[src/rtl/g729_pkg.sv]
// Shared types and saturation limits for the G.729-style MAC datapath.
// Limits are functions of the operand width so every user stays consistent.
package g729_pkg;

    typedef enum logic [1:0] {
        S_IDLE,
        S_RUN,
        S_DRAIN,
        S_DONE
    } mac_state_t;

    // Largest signed value representable in w bits (w <= 63)
    function automatic longint max_s(int w);
        return (64'sd1 <<< (w - 1)) - 64'sd1;
    endfunction

    // Smallest signed value representable in w bits (w <= 63)
    function automatic longint min_s(int w);
        return -(64'sd1 <<< (w - 1));
    endfunction

endpackage

[src/rtl/l_mult_sat.sv]
// Saturating fractional multiply: p = 2*a*b, clamped for MIN*MIN.
// Purely combinational; the caller registers the result.
module l_mult_sat #(
    parameter int WIDTH = 16
) (
    input  logic [WIDTH-1:0]   i_a,
    input  logic [WIDTH-1:0]   i_b,
    output logic [2*WIDTH-1:0] o_p,
    output logic               o_ovf
);
    import g729_pkg::*;

    localparam int W2 = 2 * WIDTH;
    localparam logic [WIDTH-1:0] MIN_W  = WIDTH'(min_s(WIDTH));
    localparam logic [W2-1:0]    MAX_2W = W2'(max_s(W2));

    logic [W2-1:0] w_ae;
    logic [W2-1:0] w_be;
    logic [W2-1:0] w_prod;

    assign w_ae   = {{WIDTH{i_a[WIDTH-1]}}, i_a};
    assign w_be   = {{WIDTH{i_b[WIDTH-1]}}, i_b};
    assign w_prod = w_ae * w_be;

    // Only MIN*MIN cannot be doubled within 2*WIDTH bits
    always_comb begin
        o_ovf = (i_a == MIN_W) && (i_b == MIN_W);
        o_p   = o_ovf ? MAX_2W : {w_prod[W2-2:0], 1'b0};
    end

endmodule

[src/rtl/l_mac_seq.sv]
// Sequential L_mac / L_msu accumulator over a stream of operand pairs.
// Optional macro L_MAC_SEQ_ROUND_EN adds a rounded upper-half output.
module l_mac_seq #(
    parameter int WIDTH = 16,
    parameter int LEN_W = 8
) (
    input  logic               clock,
    input  logic               reset,
    input  logic               start,
    input  logic               msu,
    input  logic [LEN_W-1:0]   len,
    input  logic [2*WIDTH-1:0] acc_init,
    input  logic               in_valid,
    output logic               in_ready,
    input  logic [WIDTH-1:0]   a,
    input  logic [WIDTH-1:0]   b,
    output logic               busy,
    output logic               done,
    output logic [2*WIDTH-1:0] result,
`ifdef L_MAC_SEQ_ROUND_EN
    output logic [WIDTH-1:0]   round_out,
`endif
    output logic               overflow
);
    import g729_pkg::*;

    localparam int W2 = 2 * WIDTH;
    localparam logic [W2-1:0] MAX_2W = W2'(max_s(W2));
    localparam logic [W2-1:0] MIN_2W = W2'(min_s(W2));

    mac_state_t r_state;
    mac_state_t w_next;

    logic [W2-1:0]    r_acc;
    logic [W2-1:0]    r_p;
    logic [W2-1:0]    r_result;
    logic             r_p_vld;
    logic             r_msu;
    logic             r_ovf;
    logic             r_drn;
    logic [LEN_W-1:0] r_cnt;

    logic          w_start;
    logic          w_accept;
    logic [W2-1:0] w_p;
    logic          w_povf;
    logic [W2:0]   w_sum;
    logic          w_sat;
    logic [W2-1:0] w_acc_n;

    assign in_ready = (r_state == S_RUN);
    assign busy     = (r_state != S_IDLE);
    assign done     = (r_state == S_DONE);
    assign result   = r_result;
    assign overflow = r_ovf;
    assign w_start  = (r_state == S_IDLE) && start;
    assign w_accept = in_valid && in_ready;

    l_mult_sat #(.WIDTH(WIDTH)) u_mult (
        .i_a   (a),
        .i_b   (b),
        .o_p   (w_p),
        .o_ovf (w_povf)
    );

    // Stage-2 add/subtract at one extra bit, then clamp
    always_comb begin
        w_sum = r_msu ? ({r_acc[W2-1], r_acc} - {r_p[W2-1], r_p})
                      : ({r_acc[W2-1], r_acc} + {r_p[W2-1], r_p});
        w_sat = w_sum[W2] != w_sum[W2-1];
        if (w_sat) begin
            w_acc_n = w_sum[W2] ? MIN_2W : MAX_2W;
        end else begin
            w_acc_n = w_sum[W2-1:0];
        end
    end

`ifdef L_MAC_SEQ_ROUND_EN
    logic [WIDTH-1:0] r_round;
    logic [W2:0]      w_rsum;
    logic             w_rsat;

    assign round_out = r_round;

    // Rounding can only push past the positive limit
    always_comb begin
        w_rsum = {r_acc[W2-1], r_acc} + {{(WIDTH + 1){1'b0}}, 1'b1, {(WIDTH - 1){1'b0}}};
        w_rsat = w_rsum[W2] != w_rsum[W2-1];
    end

    // Capture the rounded result alongside the full result
    always_ff @(posedge clock) begin
        if (!reset) begin
            r_round <= '0;
        end else if (r_state == S_DRAIN && r_drn) begin
            r_round <= w_rsat ? MAX_2W[W2-1:WIDTH] : w_rsum[W2-1:WIDTH];
        end
    end
`else
    logic w_rsat;
    assign w_rsat = 1'b0;
`endif

    // Next-state logic for the run sequence
    always_comb begin
        w_next = r_state;
        unique case (r_state)
            S_IDLE: begin
                if (start) begin
                    w_next = (len == '0) ? S_DRAIN : S_RUN;
                end
            end
            S_RUN: begin
                if (w_accept && r_cnt == LEN_W'(1)) begin
                    w_next = S_DRAIN;
                end
            end
            S_DRAIN: begin
                if (r_drn) begin
                    w_next = S_DONE;
                end
            end
            S_DONE: w_next = S_IDLE;
            default: w_next = S_IDLE;
        endcase
    end

    // State register
    always_ff @(posedge clock) begin
        if (!reset) begin
            r_state <= S_IDLE;
        end else begin
            r_state <= w_next;
        end
    end

    // Run parameters, pair counter and the two-cycle drain timer
    always_ff @(posedge clock) begin
        if (!reset) begin
            r_msu <= 1'b0;
            r_cnt <= '0;
            r_drn <= 1'b0;
        end else begin
            r_drn <= (r_state == S_DRAIN);
            if (w_start) begin
                r_msu <= msu;
                r_cnt <= len;
            end else if (w_accept) begin
                r_cnt <= r_cnt - LEN_W'(1);
            end
        end
    end

    // Product register, accumulator and sticky overflow
    always_ff @(posedge clock) begin
        if (!reset) begin
            r_p     <= '0;
            r_p_vld <= 1'b0;
            r_acc   <= '0;
            r_ovf   <= 1'b0;
        end else begin
            r_p_vld <= w_accept;
            if (w_accept) begin
                r_p <= w_p;
            end
            if (w_start) begin
                r_acc <= acc_init;
                r_ovf <= 1'b0;
            end else begin
                if (r_p_vld) begin
                    r_acc <= w_acc_n;
                end
                if ((w_accept && w_povf) || (r_p_vld && w_sat) ||
                    (r_state == S_DRAIN && r_drn && w_rsat)) begin
                    r_ovf <= 1'b1;
                end
            end
        end
    end

    // Publish the accumulator once the pipeline has drained
    always_ff @(posedge clock) begin
        if (!reset) begin
            r_result <= '0;
        end else if (r_state == S_DRAIN && r_drn) begin
            r_result <= r_acc;
        end
    end

endmodule
[config.mk]
export PLATFORM = ihp-sg13g2
export DESIGN_NAME = l_mac_seq
export DESIGN_NICKNAME = d
export VERILOG_FILES = /design/src/rtl/g729_pkg.sv /design/src/rtl/l_mult_sat.sv /design/src/rtl/l_mac_seq.sv
export SDC_FILE = /design/constraint.sdc
export NUM_CORES = 1
export LEC_CHECK = 0
export BUFFER_PORTS_ARGS = -buffer_cell sg13g2_buf_2
export CORE_MARGIN = 22
export CORE_UTILIZATION = 40
export CTS_BUF_LIST = sg13g2_buf_16
export CTS_CLUSTER_SIZE = 8
export DETAILED_ROUTE_END_ITERATION = 16
export HOLD_SLACK_MARGIN = 0.08
export PLACE_DENSITY = 0.67
export SYNTH_ARGS = -nofsm -noshare
export SYNTH_HDL_FRONTEND = slang
export SYNTH_SLANG_ARGS = --single-unit
[constraint.sdc]
create_clock -name clock -period 3.64 [get_ports clock]
set_input_delay 0.182 -clock clock [delete_from_list [all_inputs] [get_ports clock]]
set_output_delay 0.182 -clock clock [all_outputs]
set_load 0.01 [all_outputs]
; Yosys cells after proc, flatten, opt, wreduce, memory -nomap -nowiden
; Index checks and enable logic that the tools add are counted.
[word_totals]
regBits = 110
input_bits = 77
output_inout_bits = 36
[classes]
add_sub_neg = 3
n_mul = 1
eq_ne = 10
n_mux = 13
bitwise_logic = 1
n_reduce_logical = 15
[ops]
columns = op, count
row1 = two-way mux 32 bit, 5
row2 = adder 32 x 32 -> 33 bit, 1
row3 = two-way mux 33 bit, 1
row4 = subtractor 32 x 32 -> 33 bit, 1
row5 = "equality test 16 bit, second input constant", 2
row6 = multiplier 16 x 16 -> 31 bit, 1
row7 = two-way mux 8 bit, 2
row8 = "equality test 8 x 1 -> 1 bit, second input constant", 1
row9 = zero test 8 bit, 1
row10 = two-way mux 2 bit, 4
row11 = one-hot mux 2 bit (4 select lines), 1
row12 = "subtractor 8 x 1 -> 8 bit, second input constant", 1
row13 = logical AND 1 bit, 7
row14 = nonzero test 2 bit, 3
row15 = "equality test 2 bit, second input constant", 2
row16 = "inequality test 2 bit, second input constant", 2
row17 = AND reduction 3 bit, 1
row18 = "equality test 2 x 1 -> 1 bit, second input constant", 1
row19 = zero test 2 bit, 1
row20 = "inequality test 2 x 1 -> 1 bit, second input constant", 1
row21 = OR reduction 2 bit, 1
row22 = logical OR 1 bit, 1
row23 = inequality test 1 bit, 1
row24 = NOT 1 bit, 1

; Longest topological paths before layout
; Gate-level depths: netlist of run 1.
[depth]
depth_word = 6
mapped_depth = 36

; Cells and area by module
; Synthesis of run 1 repeated with hierarchy kept, for this count alone.
[unflattened]
cells_unflattened = 3740
area_unflattened_um2 = 41434.3
[by_module_without_submodules]
columns = mod, instances, cells_each, area_each_um2, seq_area_each_um2
row1 = l_mult_sat, 1, 2344, 23999.0, 0.0
row2 = l_mac_seq, 1, 1396, 17435.4, 5388.8

; Worst setup path before layout of run 1
; OpenSTA, ideal clock, no wires.
[synth_path]
path_kind = input to register
from = input b[6]
to = register r_p[31]
arrival_ns = 3.666
setup_slack_ns = -0.152
stages = 30
path_cell_list = buf_4 buf_4 nand2_1 xnor2_1 xnor2_1 xor2_1 xnor2_1 buf_2 xor2_1 xnor2_1 xnor2_1 xor2_1 nand4_1 a21oi_2 o21ai_1 buf_2 a221oi_1 a22oi_1 a221oi_1 o21ai_1 buf_4 a21oi_2 o21ai_1 nand2_1 nand4_1 a221oi_1 o21ai_1 and3_1 o21ai_1 a21oi_1
[synth_between]
elab_chain_cells = 3
word_cells_on_any_way = 4
cone_classes = mul: 1 / eq/ne: 1 / mux: 1 / reduce/logical: 1
[synth_rtl]
columns = item, line_no
row1 = from (decl), l_mac_seq.sv:16  ; input logic [WIDTH-1:0] b,
row2 = "parallel branches: the longest is 2 deep, another holds multiplier 16 x 16 -> 31 bit", -
row3 = two-way mux 32 bit *, l_mult_sat.sv:28  ; o_p = o_ovf ? MAX_2W : {w_prod[W2-2:0], 1'b0};
row4 = to (signal assigned), l_mac_seq.sv:164  ; r_p <= w_p;
row5 = to (decl), l_mac_seq.sv:35  ; logic [W2-1:0] r_p;
; Every way passes the cells marked *.
; A chain may end at the register's enable or synchronous reset.

; Final worst setup path of run 1
[layout_path]
from = input a[0]
to = register r_p[31]
[layout_between]
elab_chain_cells = 3
word_cells_on_any_way = 4
cone_classes = mul: 1 / eq/ne: 1 / mux: 1 / reduce/logical: 1
[layout_rtl]
columns = item, line_no
row1 = from (decl), l_mac_seq.sv:15  ; input logic [WIDTH-1:0] a,
row2 = "parallel branches: the longest is 2 deep, another holds multiplier 16 x 16 -> 31 bit", -
row3 = two-way mux 32 bit *, l_mult_sat.sv:28
; Marked as above.

==> metrics, run 1 <==
Leak Pwr between 3000 and 4000 nW; max cap viols 0; WL/cell roughly 20 um; status finished with violations; Top cell by count, worst path o21ai_1; synthesized cell area approximately 0.038 mm2; dominant cell type by area after synthesis xnor2_1; starting density of the core roughly two fifths; slowest CP cell xor2_1; clk_skew 20.18 ps; vias in the first global route between 20000 and 25000; Die X approximately 350 um; input/output buffers ~110; Vias/cell around 5.6; top cells by count, synth nand2_1 (511), xnor2_1 (444), o21ai_1 (364), nor2_1 (295), a21oi_1 (276); kind of critical path in2reg; Final period util 105.6%; share of cells above drive strength 1 about a tenth; top layer reached by signal wires Metal5; Clock Sink Count 110; share of the synthesized area in the top cell type 17.12%; RSZ-0062 raised after global routing yes; DP Wirelength 72680 um; initial antenna violation count 0; first-pass GRT wire length about 140000 um; Reg clk slew, reported paths ~30 ps; hold crit path type in2reg; Area Growth Syn to Fin 25.50%; core area slightly above 0.09 mm2; worst-margin pin slew approximately 390 ps; final setup TNS -565.9 ps; Tapcell Cnt 0; sw frac between 40% and 50%; Metal2 wire length 44780 um; net switching power between 6 and 7 mW; DR iter-0 viols roughly 1300; CTS tree built; count leader, synth nand2_1; top post-synthesis cells by area xnor2_1 (17%), dfrbpq_1 (14%), nand2_1 (9.9%); Worst EP arrival a little under 4000 ps; Synth Warn # 1; # DRC 0; Hold Violations, Final 0; fin. max-slew vios 0; post-synthesis sequential area ratio between 10 and 15%; die height 350.8 um; die area 0.1231 mm2; DRT Wirelength a little under 90000 um; ys flop type dfrbpq_1; antenna cells 0; Worst path depth 28; Clk network pwr share 7.3%; crit path buf inv count 3; H-tree depth 4; Vias between 20000 and 25000; CP required between 3000 and 4000 ps; final setup violating endpoints 10; Avg Inst Size Synth ~11 um2; latest clock arrival within the worst-skew pair approximately 220 ps; GP Congestion slightly above 0.5; PD cells roughly 300 mW/mm2; number of unique standard cell types used by synthesis 33; I/O Pins approximately 110; number of placement rows 80; fin nets 4472; P_int 7.863 mW; CTS Hold Bufs 0; grt total ovfl 0; largest net degree at the start of global routing 17; overall power about 14 mW; max-fanout violation count 1; synthesized flop and latch total between 100 and 150; post-layout min period 3843 ps; final setup margin -203.2 ps; Clock Path Buffers 2; Fmax around 260 MHz; CP max stage delay approximately 260 ps; fin util between 50% and 60%; CP max FO 5; kind of cell adding the most delay to the critical path compound AO/OA/AOI/OAI gates; Root Driver buf_16; Metal3 Routed Length ~39000 um; detailed-routed wire length on Metal4 3344 um; first drt pass iteration count 5; depth of the most critical reg-to-reg path 31; violated checks fanout limit, setup timing; Mapped Cells ~3400; Logic pwr share between 70% and 80%; Routed Antenna Nets 0; VDD IR max around 0.018 V; Worst Setup Start Kind primary input; share of power burned in registers 14.3%; total clock buffers created by CTS 17; max_slew headroom 84.54%; Worst Setup End Kind flip-flop; aggregate global-route resource usage between 8 and 9%; hold depth 3
## tightest hold or removal path, stage by stage
cell	delay [ps]
buf_2	60
nand2_1	40
o21ai_1	40
## path summary, 6_finish.rpt
kind / from / slack, ps / end
setup / recovery: a[0] / -200 / r_p[31]
setup reg to reg: r_p[3] / -30 / r_acc[2]
hold reg to reg: result[9] / 300 / result[9]
hold / removal: acc_init[19] / 130 / r_acc[19]
## area by class of cell
type / instances / area [um2]
Clock buffer: 17 / 771.1
Fill cell: 5688 / 45360
Timing Repair Buffer: 1230 / 10610
Clock inverter: 2 / 10.89
Tie cell: 110 / 798.3
Sequential cell: 110 / 5389
Inverter: 104 / 566.1
Multi-Input combinational cell: 2822 / 29100
## kinds of logic after synthesis
group | after synthesis | synth area share [%]
buffers and inverters | 465 | 9.952
XOR/XNOR | 598 | 23.06
AO/OA/AOI/OAI | 833 | 21.91
AND/OR/NAND/NOR | 1382 | 30.31
flip-flops | 110 | 14.31
other | 1 | 0.01928
multiplexers | 9 | 0.4338
## routing by layer
layer   track usage (%)  up-vias
Metal2            20.63    10760
Metal5                0        -
Metal1                -    13190
Metal4          0.08630        8
Metal3            14.91      575
## layout by cell type (no fill, tap or decap), types with 72 or more instances in the layout
| cell | instances |
|---|---|
| buf_1 | 918 |
| nand2_1 | 481 |
| xnor2_1 | 444 |
| o21ai_1 | 364 |
| nor2_1 | 276 |
| a21oi_1 | 244 |
| buf_2 | 231 |
| xor2_1 | 154 |
| dfrbpq_1 | 110 |
| tiehi | 110 |
| inv_1 | 106 |
| nand2b_1 | 82 |
| and2_1 | 77 |
| or2_1 | 76 |
| nand3_1 | 72 |
## stage by stage
stage	setup WS, ps	instance area (um2)	hold slack, ps	cells
2_1_floorplan	-54.42	38590	268.6	3507
3_3_place_gp	-288.5	44280	287.4	4266
3_5_place_dp	-322.3	44280	290.9	4266
4_1_cts	-24.72	45320	113.4	4309
5_1_grt	-373.5	47250	91.63	4395
6_report	-203.2	47250	133.6	4395
## what timing repair did
action                     CTS  global route
setup endpoints to repair   32            38
pin swaps                   16           224
setup buffers               24            91
gates resized for setup     16           206
## state kept, by name (all words and copies together) (netlist names)
name and count:
r_p 32, r_cnt 8, overflow 1, r_p_vld 1, result 32, r_state 2, r_acc 32, r_msu 1
r_drn 1
## power groups by stage
stage / Clock [mW] / Combinational [mW] / Sequential (mW)
2_1_floorplan: 0 / 7.72 / 1.91
3_3_place_gp: 0 / 10.1 / 2.03
3_5_place_dp: 0 / 10.3 / 2.03
4_1_cts: 1.05 / 10.5 / 2.02
5_1_grt: 1.08 / 12.4 / 2.05
6_report: 1.03 / 11.1 / 2.03
Power figures use the tool's default switching activity.
==> inputs of run 2 (changes only) <==
--- a/config.mk
+++ b/config.mk
@@ -6,4 +6,5 @@
 export NUM_CORES = 1
 export LEC_CHECK = 0
+export ABC_AREA = 1
 export BUFFER_PORTS_ARGS = -buffer_cell sg13g2_buf_2
 export CORE_MARGIN = 22
@@ -13,5 +14,5 @@
 export DETAILED_ROUTE_END_ITERATION = 16
 export HOLD_SLACK_MARGIN = 0.08
-export PLACE_DENSITY = 0.67
+export PLACE_DENSITY = 0.68
 export SYNTH_ARGS = -nofsm -noshare
 export SYNTH_HDL_FRONTEND = slang
==> constraint.sdc (replaced) <==
create_clock -name clock -period 3.64 [get_ports clock]
set_input_delay 0.182 -clock clock [delete_from_list [all_inputs] [get_ports clock]]
set_output_delay 0.182 -clock clock [all_outputs]
set_load 0.1 [all_outputs]
==> run 2 against run 1 <==
  * The flow still finishes with violations (fanout limit, setup timing)
  * Worst hold slack better by 41 ps
  * Cell area is 12% lower
  * Clock-buffer cell count stayed put
  * Global-route usage is 1.1 points lower
  * Register-to-register slack worse by 450 ps
  * Largest cell class unchanged
==> metrics, run 2 <==
initial antenna violation count 0; Clock Sink Count 110; Vias slightly below 20000; synthesized flop and latch total 110; Avg Inst Size Synth 11.20 um2; clk_skew between 10 and 15 ps; RSZ-0062 raised after global routing yes; DP Wirelength ~55000 um; CP max stage delay 180 ps; top layer reached by signal wires Metal4; GP Congestion between 0.4 and 0.5; vias in the first global route ~19000; # DRC 0; worst-margin pin slew 376.1 ps; Metal3 Routed Length slightly below 30000 um; share of cells above drive strength 1 between 10% and 20%; share of the synthesized area in the top cell type between 15 and 20%; top post-synthesis cells by area dfrbpq_1 (16%), xnor2_1 (14%), nand2_1 (13%); max_slew headroom 85.00%; CTS tree built; Synth Warn # 1; number of unique standard cell types used by synthesis 38; Reg clk slew, reported paths about 30 ps; input/output buffers between 100 and 150; fin. max-slew vios 0; Worst Setup Start Kind flip-flop; ys flop type dfrbpq_1; fin nets 4000; detailed-routed wire length on Metal4 slightly above 2000 um; first drt pass iteration count 5; kind of critical path reg2reg; final setup margin -475.4 ps; starting density of the core between 40% and 50%; slowest CP cell dfrbpq_1; Routed Antenna Nets 0; Mapped Cells about 2900; max-fanout violation count 1; Fmax 243.0 MHz; largest net degree at the start of global routing 17; post-synthesis sequential area ratio about 16%; status finished with violations; antenna cells 0; hold crit path type in2reg; CTS Hold Bufs 0; post-layout min period 4115 ps; hold depth 3; CP max FO 4; commonest non-fill, non-tap cells in the layout buf_1 (817), nand2_1 (517), xnor2_1 (320), inv_1 (284), xor2_1 (253); Worst EP arrival about 4200 ps; number of placement rows 75; top cells by count, synth nand2_1 (568), xnor2_1 (320), inv_1 (289), xor2_1 (253), a21oi_1 (249); Die X 330.8 um; CP required around 3700 ps; grt total ovfl 0; H-tree depth 4; die area 0.1094 mm2; max cap viols 0; Top cell by count, worst path buf_1; dominant cell type by area after synthesis dfrbpq_1; latest clock arrival within the worst-skew pair 230 ps; depth of the most critical reg-to-reg path 53; DRT Wirelength 67290 um; synthesized cell area around 0.033 mm2; final setup violating endpoints 34; Metal2 wire length 36440 um; total clock buffers created by CTS 17; Tapcell Cnt 0; core area about 0.081 mm2; WL/cell ~17 um; fin util between 50% and 60%; Worst Setup End Kind flip-flop; first-pass GRT wire length between 100000 and 150000 um; commonest non-fill, non-tap cell in the layout buf_1; Clock Path Buffers 2; Final period util 113.1%; count leader, synth nand2_1; Root Driver buf_16; aggregate global-route resource usage about 7.7%; Vias/cell 4.988; violated checks fanout limit, setup timing; DR iter-0 viols 700; Area Growth Syn to Fin 25.90%; I/O Pins between 100 and 150; die height ~330 um; Hold Violations, Final 0
-- run 2: cell types whose count changed after synthesis, moves of 56 or more --
| cell | delta |
|---|---|
| buf_1 | -169 |
| buf_2 | -56 |
| inv_1 | +185 |
| nand2_1 | +57 |
| nand2_2 | +85 |
| nor2_1 | -71 |
| nor3_1 | -59 |
| o21ai_1 | -228 |
| or2_1 | -60 |
| xnor2_1 | -124 |
| xor2_1 | +99 |
-- run 2: cells by family after synthesis --
family | after synthesis | share of synthesized area (%)
simple gates | 1306 | 32.63
xor+xnor | 573 | 25.28
compound gates | 500 | 15.02
buf+inv | 447 | 10.66
flops | 110 | 16.38
other cells | 1 | 0.02206
-- run 2: final cells by class --
class	count	area (um2)
multi-input combinational	2379	24350
inverter	303	1695
sequential	110	5389
fill	5117	39820
clock inverter	2	10.89
tie	110	798.3
timing repair buffer	1002	8406
clock buffer	17	771.1
-- run 2: layer usage --
layer,track usage [%],up-vias
Metal4,0.02359,0
Metal2,18.35,8141
Metal1,-,11120
Metal3,12.78,310
Metal5,0,-
-- run 2: metrics by stage --
stage	setup TNS [ps]	instances	hold WS, ps	setup WS, ps	cell area [um2]
floorplan	0	3046	283.5	30.05	33690
global placement	-2005	3721	274.7	-151.9	38490
detailed placement	-5922	3721	277.8	-240.2	38490
CTS	-4153	3777	162.6	-155.7	39680
global route	-20160	3923	144.3	-743.0	41420
finish	-4990	3923	174.7	-475.4	41420
-- run 2: worst paths after layout --
| kind | start | endpoint | slack (ps) |
|---|---|---|---|
| min | reset | r_acc[0] | 170 |
| min reg2reg | result[17] | result[17] | 280 |
| max reg2reg | r_p[1] | r_p[1] | -480 |
| max | r_p[1] | r_p[1] | -480 |
-- run 2: what timing repair did --
| item | in CTS | in global routing |
|---|---|---|
| setup endpoints to repair | 32 | 41 |
| setup buffers | 38 | 149 |
| pin swaps | 18 | 102 |
| gates resized for setup | 26 | 124 |
-- run 2: worst max-delay path: cells and delay by family, from the launching register on --
family | cells | cell delay [ps]
flip-flops | 1 | 180
AO/OA/AOI/OAI | 1 | 70
buffers and inverters | 52 | 3710
Power of run 2 is not shown: default switching activity piles up to over one toggle a cycle in this logic, so the estimate is an artifact.
==> inputs of run 3 (changes only) <==
- BUFFER_PORTS_ARGS: -buffer_cell sg13g2_buf_2 -> not set
- DONT_BUFFER_PORTS: not set -> 1
- PLACE_DENSITY: 0.68 -> 0.66
- REMOVE_ABC_BUFFERS: not set -> 1
==> run 3 against run 2 <==
  * The flow still finishes with violations (fanout limit, setup timing)
  * Worst hold slack worse by 110 ps
  * Via count down 12%
  * Critical path depth down 3
  * Maximum frequency up 7.2%
  * Clock-buffer cell count unchanged
  * Clock skew down 2.4 ps
  * Non-clock buffer count down 756
  * Routed wire length down 7.6%
  * Sequential cell count unchanged
  * Largest cell class unchanged
==> metrics, run 3 (synthesized netlist as in run 2, its figures left out) <==
Worst R2R Setup Slack -200 ps; final setup violating endpoints 32; max cap viols 0; first-pass GRT wire length 99210 um; aggregate global-route resource usage approximately 7.4%; antenna cells 0; Die X 330.8 um; Clock Path Buffers 2; Tapcell Cnt 0; Fmax roughly 260 MHz; latest clock arrival within the worst-skew pair 220 ps; Root Driver buf_16; die area 0.1094 mm2; final setup TNS -4747 ps; DR iter-0 viols 552; CP max FO 3; total clock buffers created by CTS 17; CP max stage delay between 150 and 200 ps; fin util 42.85%; Vias/cell 5.429; status finished with violations; RSZ-0062 raised after global routing yes; max_slew headroom approximately 80%; H-tree depth 4; WL/cell 19.64 um; first drt pass iteration count 4; max-fanout violation count 1; hold depth 2; DP Wirelength ~51000 um; Placed Cells between 3000 and 4000; commonest non-fill, non-tap cell in the layout nand2_1; reg2reg start r_p[0]; hold crit path type in2reg; depth of the most critical reg-to-reg path 50; worst-margin pin slew approximately 500 ps; clk_skew about 9 ps; DRT Wirelength slightly above 60000 um; final setup margin -200.6 ps; Worst EP arrival about 3900 ps; Design Area, Final approximately 0.035 mm2; vias in the first global route roughly 17000; number of placement rows between 70 and 80; I/O Pins 113; violated checks fanout limit, setup timing; largest net degree at the start of global routing 52; grt total ovfl 0; Worst Setup End Kind flip-flop; CP required 3740 ps; Final period util 105.5%; Area Growth Syn to Fin 5.813%; Hold Violations, Final 0; fin. max-slew vios 0; share of cells above drive strength 1 6.789%; starting density of the core 40.50%; # DRC 0; Top cell by count, worst path buf_1; input/output buffers 0; slowest CP cell dfrbpq_1; placed cell areas about 0.033 mm2; Clock Sink Count 110; core area roughly 0.081 mm2; fin nets between 3000 and 4000; GP Congestion around 0.5; Worst Setup Start Kind flip-flop; Hold Startpoint reset; Reg clk slew, reported paths 30 ps; die height between 300 and 400 um; Worst Hold Path EP result[10]; commonest non-fill, non-tap cells in the layout nand2_1 (541), xnor2_1 (320), inv_1 (289), xor2_1 (253), a21oi_1 (237); post-layout min period 3841 ps; CTS tree built; Routed Antenna Nets 0; worst r2r dst r_acc[24]; initial antenna violation count 1; fin cells 3167; layout filler cell count 5313; kind of critical path reg2reg; Vias approximately 17000
[run 3: critical path: cells and delay by family, from the launching register on]
kind / cells / cell delay [ps]
buffers and inverters: 24 / 1350
flip-flops: 1 / 180
AO/OA/AOI/OAI: 1 / 60
AND/OR/NAND/NOR: 23 / 1900
XOR/XNOR: 2 / 210
[run 3: what timing repair did]
action                                  CTS  global route
endpoints found under the hold margin     3             1
hold buffers                              1             1
setup buffers                            17            41
endpoints found under the setup margin   31            39
gates resized for setup                  10            56
pin swaps                                 3            60
[run 3: cell type report]
class	count	area, um2	share of cell area, %
tie	110	798.3	2.293
clock inverter	2	10.89	0.03127
multi-input combinational	2379	24190	69.50
inverter	303	1689	4.853
clock buffer	17	771.1	2.215
sequential	110	5389	15.48
timing repair buffer	246	1960	5.629
[run 3: worst max-delay path by stage]
stage / start / endpoint / slack (ps) / cells past startpoint
floorplan: r_msu / r_acc[12] / -170 / 41
global placement: r_p[1] / r_acc[6] / -50 / 47
detailed placement: r_p[1] / r_acc[12] / -120 / 47
CTS: r_p[1] / r_acc[21] / -20 / 48
global route: r_p[0] / r_acc[11] / -600 / 48
finish: r_p[0] / r_acc[24] / -200 / 50
[run 3: through the flow]
stage               worst slack [ps]  hold WS, ps
floorplan                     -171.3        267.6
finish                        -200.6        69.29
global placement              -46.02        311.7
detailed placement            -118.8        312.7
global route                  -602.1        82.11
CTS                           -23.22        83.79
[run 3: routing by layer]
layer	up-vias	GRT usage, %	wire length (um)
Metal5	-	0	19
Metal4	2	0.01573	1200
Metal3	182	12.87	28980
Metal2	7397	17.02	32000
Metal1	9612	-	-
Power of run 3 is left out for the same reason.
